--- src/rtl/param_updown_counter.sv ---
`default_nettype none
// ============================================================================
// Module   : param_updown_counter
// Purpose  : Parametrised up/down modulo counter with load, clear, prescaled
//            enable, wrap/saturate boundary handling and boundary flags.
// Revision : 1.0 - initial release
// ============================================================================
module param_updown_counter #(
   parameter int WIDTH    = 8,
   parameter int MAX_VAL  = 2**WIDTH - 1,
   parameter int SATURATE = 0,
   parameter int PRESCALE = 1
) (
   input  logic             clk,
   input  logic             rst_,
   input  logic             clear,
   input  logic             load,
   input  logic [WIDTH-1:0] data,
   input  logic             enable,
   input  logic             up_dn,
   output logic [WIDTH-1:0] count,
   output logic             at_max,
   output logic             at_zero,
   output logic             ovf,
   output logic             unf
);

   localparam logic [WIDTH-1:0] c_MAX = WIDTH'(MAX_VAL);
   localparam int               c_PW  = (PRESCALE > 1) ? $clog2(PRESCALE) : 1;

   logic [WIDTH-1:0] r_count;
   logic             r_ovf;
   logic             r_unf;
   logic             w_step;

   // clear and load take precedence over enable and restart the prescale phase
   generate
      if (PRESCALE > 1) begin : g_prescale
         localparam logic [c_PW-1:0] c_PLAST = c_PW'(PRESCALE - 1);
         logic [c_PW-1:0] r_presc;

         always_ff @(posedge clk or negedge rst_) begin
            if (!rst_) begin
               r_presc <= '0;
            end else if (clear || load) begin
               r_presc <= '0;
            end else if (enable) begin
               if (r_presc == c_PLAST) begin
                  r_presc <= '0;
               end else begin
                  r_presc <= r_presc + c_PW'(1);
               end
            end
         end

         assign w_step = enable && !clear && !load && (r_presc == c_PLAST);
      end else begin : g_noprescale
         assign w_step = enable && !clear && !load;
      end
   endgenerate

   always_ff @(posedge clk or negedge rst_) begin
      if (!rst_) begin
         r_count <= '0;
         r_ovf   <= 1'b0;
         r_unf   <= 1'b0;
      end else if (clear) begin
         r_count <= '0;
         r_ovf   <= 1'b0;
         r_unf   <= 1'b0;
      end else if (load) begin
         r_count <= (data > c_MAX) ? c_MAX : data;
         r_ovf   <= 1'b0;
         r_unf   <= 1'b0;
      end else if (w_step) begin
         if (up_dn) begin
            r_unf <= 1'b0;
            if (r_count == c_MAX) begin
               r_count <= (SATURATE != 0) ? c_MAX : '0;
               r_ovf   <= 1'b1;
            end else begin
               r_count <= r_count + WIDTH'(1);
               r_ovf   <= 1'b0;
            end
         end else begin
            r_ovf <= 1'b0;
            if (r_count == '0) begin
               r_count <= (SATURATE != 0) ? '0 : c_MAX;
               r_unf   <= 1'b1;
            end else begin
               r_count <= r_count - WIDTH'(1);
               r_unf   <= 1'b0;
            end
         end
      end else begin
         r_ovf <= 1'b0;
         r_unf <= 1'b0;
      end
   end

   assign count   = r_count;
   assign ovf     = r_ovf;
   assign unf     = r_unf;
   assign at_max  = (r_count == c_MAX);
   assign at_zero = (r_count == '0);

endmodule
`default_nettype wire

--- config.mk ---
export PLATFORM = ihp-sg13g2
export DESIGN_NAME = param_updown_counter
export DESIGN_NICKNAME = d
export VERILOG_FILES = /design/src/rtl/param_updown_counter.sv
export SDC_FILE = /design/constraint.sdc
export NUM_CORES = 1
export LEC_CHECK = 0
export ABC_AREA = 1
export ABC_CLOCK_PERIOD_IN_PS = 2600
export BUFFER_PORTS_ARGS = -buffer_cell sg13g2_buf_2
export CORE_AREA = 35 35 98 101
export CTS_CLUSTER_DIAMETER = 150
export DETAILED_ROUTE_END_ITERATION = 6
export DIE_AREA = 0 0 133 136
export GPL_TIMING_DRIVEN = 1
export HOLD_SLACK_MARGIN = 0.05
export MAX_ROUTING_LAYER = Metal4
export PLACE_DENSITY = 0.66
export SLEW_MARGIN = 20
export SYNTH_ARGS = -nofsm -noshare
export SYNTH_HDL_FRONTEND = slang
export SYNTH_SLANG_ARGS = --single-unit
--- constraint.sdc ---
create_clock -name clk -period 2.6 [get_ports clk]
set_input_delay 0.52 -clock clk [delete_from_list [all_inputs] [get_ports clk]]
set_output_delay 0.52 -clock clk [all_outputs]
set_load 0.05 [all_outputs]
==> out/qor.txt, run 1 <==
Mapped Nets: 119
area of the core: 0.00380 mm2
Cell variety after synth: 17
Worst IR Drop VDD: 1.21 mV
headroom to the max-slew limit: 0.900
share of cells above drive strength 1: 0.281
largest cells by area after synthesis: dfrbpq_1, nand2_1, nand3_1
WL Metal3: 1430 um
wl on Metal2: 1890 um
Rows: 16
hold_buf cts: 0
yosys warns: 1
GR Util All Layers: 0.0341
Crit Reg-Reg Endpoint: count[7]$_DFFE_PN0P_
routed length per placed instance: 24.8 um
Cell Pwr Density: 244 mW/mm2
post-route insts no fill: 135
initial antenna violation count: 0
Worst Tran Pin Value: 0.251 ns
Worst Hold Depth: 1
Metal4 WL: 32 um
worst setup margin: 1.05 ns
Yosys reg bits: 10
TNS Setup: 0 ns
largest family of logic cells by synthesized area: simple AND/OR/NAND/NOR gates
multiplexer share of the synthesized area: 0
Setup Fix Bufs, Post-CTS: 0
Die Area: 0.0181 mm2
Clock transition at path regs: 0.07 ns
Worst R2R Path Depth: 8
TritonCTS clock tree: done
Skew-Pair Late Insertion Delay: 0.16 ns
HPWL after DPL: 2820 um
TritonCTS Buffers: 3
top cell type's share of synthesized area: 0.370
critical path class: reg2out
Cell Area, Placed: 0.00155 mm2
fill count: 255
final worst-path cycle share: 0.595
critical path arrival: 1.03 ns
Final Power: 385 uW
CTS Root Cell: buf_2
reg-to-reg slack, setup: 1.57 ns
max cap viols: 0
Simple-Gate Fraction of Synth Area: 0.392
final hold viol count: 0
final setup violation count: 0
register area: 490 um2
XOR/XNOR Fraction of Synth Area: 0.0110
fin area: 0.00158 mm2
first-pass GRT wire length: 4810 um
initial cell density of the core: 0.348
Detail Route Antenna Nets: 0
Seq/Total Area, Yosys: 0.370
Post-Syn Instances: 105
clk_skew: 0.00634 ns
Critical Path Sink Type: output pin
post-cts gate resize count: 0
Leakage: 144 nW
Period minus WS final: 1.55 ns
Synth Area per Inst: 12.6 um2
Hold Path End: unf$_DFF_PN0_
CTS H-tree depth: 1
final hold slack: 0.349 ns
Clock Path Buffers: 2
area grow syn2layout: 19.0%
multi-input combinational cell area: 719 um2
vias in the first global route: 759
Max FO, Critical Path: 6
Post-Syn Area: 0.00132 mm2
DRC viols: 0
Core Util, Final: 0.415
Pins Over Slew Limit: 0
PortBufs: 25
Hold Crit Start: count[7]$_DFFE_PN0P_
TritonRoute pass-1 iters: 4
routability congestion estimate: 0.604
max frequency: 647 MHz
status: completed
max-fanout violation count: 0
R2R Path Start: count[2]$_DFFE_PN0P_
CTS Sinks: 10
largest net degree at the start of global routing: 9
grt ovf: 0
vias: 747
n_taps: 0
startpoint types: flip-flop
routed wire length: 3350 um
antenna cell count: 0
RSZ-0062 raised after global routing: false
CP required: 2.08 ns
Final nets: 151
initial drt markers: 52
I/O pin total: 26
Place WS: 1.26 ns
post-synth top area cell: dfrbpq_1
chip height: 136 um
Min-Delay Path Class: reg2reg
dpl cells: 132
routed vias/inst: 5.53
DIE WIDTH: 133 um
Compound-Gate Fraction of Synth Area: 0.140
[cell usage in the layout (no fill, tap or decap), drive strengths merged]
| cell | netlist | final |
|---|---|---|
| nor3 | 9 | 9 |
| nand3b | 4 | 4 |
| o21ai | 12 | 12 |
| inv | 16 | 16 |
| xnor2 | 1 | 1 |
| a21oi | 7 | 7 |
| nand2b | 4 | 4 |
| dfrbpq | 10 | 10 |
| a21o | 1 | 1 |
| nand2 | 22 | 22 |
| nand3 | 13 | 13 |
| buf | 1 | 31 |
| nor2 | 5 | 5 |
[where the power goes]
group | internal, mW | switching, mW | total (mW)
Combinational | 0.0327 | 0.0637 | 0.0964
Clock | 0.0230 | 0.0340 | 0.0572
Sequential | 0.221 | 0.0106 | 0.232
Total | 0.277 | 0.108 | 0.385
[critical path: stages, from the launching register on]
cell	delay (ns)
dfrbpq_1	0.26
nand3_1	0.15
nor2_1	0.11
nand2_1	0.08
nor3_1	0.09
buf_2	0.17
[synth_stat cells]
library cell and count:
nand2b_1 4, dfrbpq_1 10, a21oi_1 7, nand2_2 2, a21o_1 1, inv_1 13
nand2_1 20, nand3b_1 4, nor3_2 3, buf_8 1, nor2_1 3, o21ai_1 12
nor3_1 6, nor2_2 2, nand3_1 13, xnor2_1 1, inv_2 3
[sequential cells by signal (all words and copies together), names as in the netlist]
register / cells
count: 8
ovf: 1
unf: 1
[layout make-up]
cell class              instances  share of cell area
inverters                      16              0.0587
flip-flops and latches         10               0.311
clock buffers                   3              0.0173
repair buffers                 28               0.158
multi-input cells              78               0.456
[cell families after synthesis]
family | count (synthesis)
AOI/OAI and AO/OA | 20
xor gates and xnor gates | 1
buffers and inverters | 17
DFF | 10
and+or+nand+nor | 57
[worst max path at each step]
| stage | end | startpoint |
|---|---|---|
| floorplan | at_max | count[2]$_DFFE_PN0P_ |
| detailed placement | at_max | count[2]$_DFFE_PN0P_ |
| finish | at_max | count[2]$_DFFE_PN0P_ |
| global placement | at_max | count[2]$_DFFE_PN0P_ |
| CTS | at_max | count[2]$_DFFE_PN0P_ |
| global route | at_max | count[2]$_DFFE_PN0P_ |
[metal layers]
| layer | up-vias | track usage | part of all wire |
|---|---|---|---|
| Metal1 | 416 | - | - |
| Metal2 | 323 | 0.0621 | 0.56 |
| Metal3 | 8 | 0.0387 | 0.43 |
| Metal4 | 0 | 0 | 0.0095 |
| Metal5 | - | - | 0 |
Note: power is estimated with default switching activity, not from simulation.
==> run 2, diff against run 1 <==
--- a/config.mk
+++ b/config.mk
@@ -6,7 +6,7 @@
 export NUM_CORES = 1
 export LEC_CHECK = 0
 export ABC_AREA = 1
-export ABC_CLOCK_PERIOD_IN_PS = 2600
+export ABC_CLOCK_PERIOD_IN_PS = 1400
 export BUFFER_PORTS_ARGS = -buffer_cell sg13g2_buf_2
 export CORE_AREA = 35 35 98 101
 export CTS_CLUSTER_DIAMETER = 150
@@ -15,7 +15,7 @@
 export GPL_TIMING_DRIVEN = 1
 export HOLD_SLACK_MARGIN = 0.05
 export MAX_ROUTING_LAYER = Metal4
-export PLACE_DENSITY = 0.66
+export PLACE_DENSITY = 0.68
 export SLEW_MARGIN = 20
 export SYNTH_ARGS = -nofsm -noshare
 export SYNTH_HDL_FRONTEND = slang
==> constraint.sdc (replaced) <==
create_clock -name clk -period 1.4 [get_ports clk]
set_input_delay 0.28 -clock clk [delete_from_list [all_inputs] [get_ports clk]]
set_output_delay 0.28 -clock clk [all_outputs]
set_load 0.05 [all_outputs]
==> out/qor.txt, run 2 (same netlist as run 1, synthesis figures left out) <==
status: completed
TritonCTS clock tree: done
TritonRoute pass-1 iters: 4
routability congestion estimate: 0.614
CTS Sinks: 10
final hold slack: 0.314 ns
critical path class: reg2out
Hold Crit Start: enable
n_taps: 0
Die Area: 0.0181 mm2
routed vias/inst: 5.78
Final Power: 718 uW
final setup violation count: 0
Max FO, Critical Path: 6
Period minus WS final: 1.28 ns
final worst-path cycle share: 0.914
routed wire length: 3360 um
vias in the first global route: 772
post-cts gate resize count: 0
RSZ-0062 raised after global routing: false
Largest register FFs: 8
CTS Root Cell: buf_2
CTS H-tree depth: 1
critical path arrival: 1.00 ns
most frequent cells in the layout: buf_2, nand2_1, inv_1, nand3_1, o21ai_1
Hold Path End: unf$_DFF_PN0_
Worst IR Drop VDD: 2.77 mV
fin area: 0.00159 mm2
TNS Setup: 0 ns
area of the core: 0.00380 mm2
TritonCTS Buffers: 3
routed length per placed instance: 24.9 um
vias: 780
Crit Reg-Reg Endpoint: count[7]$_DFFE_PN0P_
Worst Tran Pin Value: 0.184 ns
Critical Path Sink Type: output pin
critical-path cell list: nand2_2 > nor2_1 > nand2_1 > nor3_2 > buf_4
Rows: 16
commonest non-fill, non-tap cell in the layout: buf_2
Core Util, Final: 0.419
Min-Delay Path Class: in2reg
dpl cells: 132
initial drt markers: 49
R2R Path Start: count[0]$_DFFE_PN0P_
clk_skew: 0.00374 ns
delay-heaviest family, CP: simple AND/OR/NAND/NOR gates
grt ovf: 0
hold_buf cts: 0
GR Util All Layers: 0.0351
Clock Path Buffers: 2
share of cells above drive strength 1: 0.304
Worst Hold Depth: 3
CP bufs+invs: 1
worst setup margin: 0.121 ns
final hold viol count: 0
CP max stage cell: dfrbpq_1
headroom to the max-slew limit: 0.927
post-route insts no fill: 135
initial antenna violation count: 0
max frequency: 782 MHz
Detail Route Antenna Nets: 0
first-pass GRT wire length: 5030 um
PortBufs: 25
Clock transition at path regs: 0.06 ns
area grow syn2layout: 20.3%
max-fanout violation count: 0
Skew-Pair Late Insertion Delay: 0.16 ns
HPWL after DPL: 2850 um
CP required: 1.12 ns
DIE WIDTH: 133 um
initial cell density of the core: 0.348
I/O pin total: 26
slowest stage delay, CP: 0.25 ns
chip height: 136 um
Place WS: 0.284 ns
Final nets: 151
Worst R2R Path Depth: 9
reg-to-reg slack, setup: 0.33 ns
Pins Over Slew Limit: 0
Setup Fix Bufs, Post-CTS: 0
startpoint types: flip-flop
DRC viols: 0
max cap viols: 0
Leakage: 142 nW
Cell Pwr Density: 451 mW/mm2
largest net degree at the start of global routing: 9
Cell Area, Placed: 0.00156 mm2
antenna cell count: 0
## run 2: changes by cell type in the layout (fill, tap and decap cells not counted)
cell,change
dfrbpq_2,+2
nor3_1,-1
dfrbpq_1,-2
buf_2,-1
nor3_2,+1
buf_4,+1
## run 2: layout make-up
type | instances | area, um2
fillers | 263 | 2210
multi-input cells | 78 | 726
flip-flops and latches | 10 | 494
repair buffers | 28 | 254
inverters | 16 | 92.5
clock buffers | 3 | 27.2
## run 2: worst max-delay path by stage
| stage | startpoint | end | slack (ns) | depth (start not counted) |
|---|---|---|---|---|
| floorplan | count[0]$_DFFE_PN0P_ | at_zero | 0.01 | 3 |
| global placement | count[2]$_DFFE_PN0P_ | at_max | 0.33 | 5 |
| detailed placement | count[2]$_DFFE_PN0P_ | at_max | 0.28 | 5 |
| CTS | count[2]$_DFFE_PN0P_ | at_max | 0.09 | 5 |
| global route | count[0]$_DFFE_PN0P_ | at_zero | 0.01 | 4 |
| finish | count[0]$_DFFE_PN0P_ | at_max | 0.12 | 5 |
## run 2: routing by layer
metal / up-vias / wire length (um) / track usage
Metal4: 0 / 48 / 0
Metal5: - / 0 / -
Metal2: 352 / 1660 / 0.0573
Metal3: 12 / 1660 / 0.0451
Metal1: 416 / - / -
## run 2: tightest hold or removal path, delay by kind of cell
family / cells / cell delay, ns
and+or+nand+nor: 2 / 0.10
buffers and inverters: 1 / 0.07
## run 2: power breakdown
part / total [mW] / switching [mW] / internal (mW)
clock: 0.105 / 0.0625 / 0.0428
combinational: 0.181 / 0.120 / 0.0608
sequential: 0.432 / 0.0196 / 0.412
==> run 3, diff against run 2 <==
--- a/config.mk
+++ b/config.mk
@@ -15,7 +15,8 @@
 export GPL_TIMING_DRIVEN = 1
 export HOLD_SLACK_MARGIN = 0.05
 export MAX_ROUTING_LAYER = Metal4
-export PLACE_DENSITY = 0.68
+export PLACE_DENSITY = 0.61
+export SETUP_SLACK_MARGIN = 0.4
 export SLEW_MARGIN = 20
 export SYNTH_ARGS = -nofsm -noshare
 export SYNTH_HDL_FRONTEND = slang
==> out/qor.txt, run 3 (same netlist as run 1, synthesis figures left out) <==
startpoint types: flip-flop
Core Util, Final: 0.485
routed vias/inst: 5.58
max cap viols: 0
fin area: 0.00184 mm2
Critical Path Sink Type: output pin
first-pass GRT wire length: 5330 um
Switching Share: 0.290
Pins Over Slew Limit: 0
CTS Sinks: 10
Rows: 16
CTS H-tree depth: 1
final hold slack: 0.301 ns
max-fanout violation count: 0
Final nets: 168
reg-to-reg slack, setup: 0.20 ns
Switching Power: 226 uW
Min-Delay Path Class: in2async
max frequency: 825 MHz
fill count: 261
headroom to the max-slew limit: 0.918
Cell Area, Placed: 0.00157 mm2
routed wire length: 3860 um
TritonCTS clock tree: done
register area: 501 um2
Worst R2R Path Depth: 10
CP max stage cell: dfrbpq_2
DIE WIDTH: 133 um
HPWL after DPL: 2770 um
DRC viols: 0
TNS Setup: 0 ns
largest net degree at the start of global routing: 8
sequential fraction of design power: 0.554
hold_buf cts: 0
chip height: 136 um
Largest register FFs: 8
CP required: 1.12 ns
commonest non-fill, non-tap cell in the layout: buf_2
most frequent cells in the layout: buf_2, buf_1, nand2_1, inv_1, nand3_1
routability congestion estimate: 0.611
Clock Path Buffers: 2
post-route insts no fill: 153
routed length per placed instance: 25.2 um
Detail Route Antenna Nets: 0
clock share of power: 0.154
Cell Pwr Density: 423 mW/mm2
vias: 853
multi-input combinational cell area: 777 um2
initial cell density of the core: 0.348
antenna cell count: 0
slowest stage delay, CP: 0.21 ns
Worst IR Drop VDD: 1.91 mV
dpl cells: 132
final setup violation count: 0
I/O pin total: 26
CP bufs+invs: 2
Combinational Power Share: 0.292
Max FO, Critical Path: 4
area of the core: 0.00380 mm2
area grow syn2layout: 39.2%
final hold viol count: 0
Leakage: 127 nW
n_taps: 0
Place WS: 0.319 ns
initial drt markers: 22
CTS Root Cell: buf_2
worst setup margin: 0.187 ns
TritonRoute pass-1 iters: 4
Int Pwr: 554 uW
Clock transition at path regs: 0.07 ns
Final Power: 780 uW
grt ovf: 0
critical path arrival: 0.93 ns
Crit Reg-Reg Endpoint: count[7]$_DFFE_PN0P_
delay-heaviest family, CP: simple AND/OR/NAND/NOR gates
R2R Path Start: count[4]$_DFFE_PN0P_
most used cell, CP: nor3_2
Worst Tran Pin Value: 0.204 ns
Skew-Pair Late Insertion Delay: 0.17 ns
Period minus WS final: 1.21 ns
vias in the first global route: 879
Die Area: 0.0181 mm2
final worst-path cycle share: 0.866
critical-path cell list: buf_1 > nor3_2 > nand3_1 > nor3_2 > buf_8
critical path class: reg2out
GR Util All Layers: 0.0379
status: completed
share of cells above drive strength 1: 0.373
TritonCTS Buffers: 3
clk_skew: 0.0107 ns
PortBufs: 25
initial antenna violation count: 0
RSZ-0062 raised after global routing: true
## run 3: layout make-up
class,count,share of cell area
clock buffer,4,0.0187
inverter,16,0.0502
multi-input combinational,78,0.421
sequential,10,0.272
timing repair buffer,45,0.238
## run 3: worst max-delay path by stage
stage                                    start  cells after the start       to
final                     count[2]$_DFFE_PN0P_                      5  at_zero
after global routing      count[3]$_DFFE_PN0P_                      5   at_max
after CTS                 count[4]$_DFFE_PN0P_                      4  at_zero
after detailed placement  count[3]$_DFFE_PN0P_                      5   at_max
after global placement    count[3]$_DFFE_PN0P_                      5   at_max
after floorplan           count[3]$_DFFE_PN0P_                      4   at_max
## run 3: timing repair
item | 4_1_cts | 5_1_grt
pin swaps | 6 | 5
cloned | 0 | 0
setup buffers | 10 | 7
gates resized for setup | 8 | 10
endpoints found under the setup margin | 4 | 11
## run 3: power groups by stage
stage / logic (mW) / clock network, mW / registers [mW]
floorplan: 0.0899 / 0 / 0.476
global route: 0.245 / 0.135 / 0.433
finish: 0.228 / 0.120 / 0.432
CTS: 0.203 / 0.124 / 0.432
global placement: 0.182 / 0 / 0.441
detailed placement: 0.183 / 0 / 0.442
## run 3: metal layers
layer | routed length [um] | vias to the layer above | share of wire | global-route usage
Metal5 | 0 | - | 0 | -
Metal4 | 78 | 0 | 0.020 | 0
Metal3 | 1820 | 10 | 0.47 | 0.0494
Metal2 | 1960 | 392 | 0.51 | 0.0609
Metal1 | - | 451 | - | -
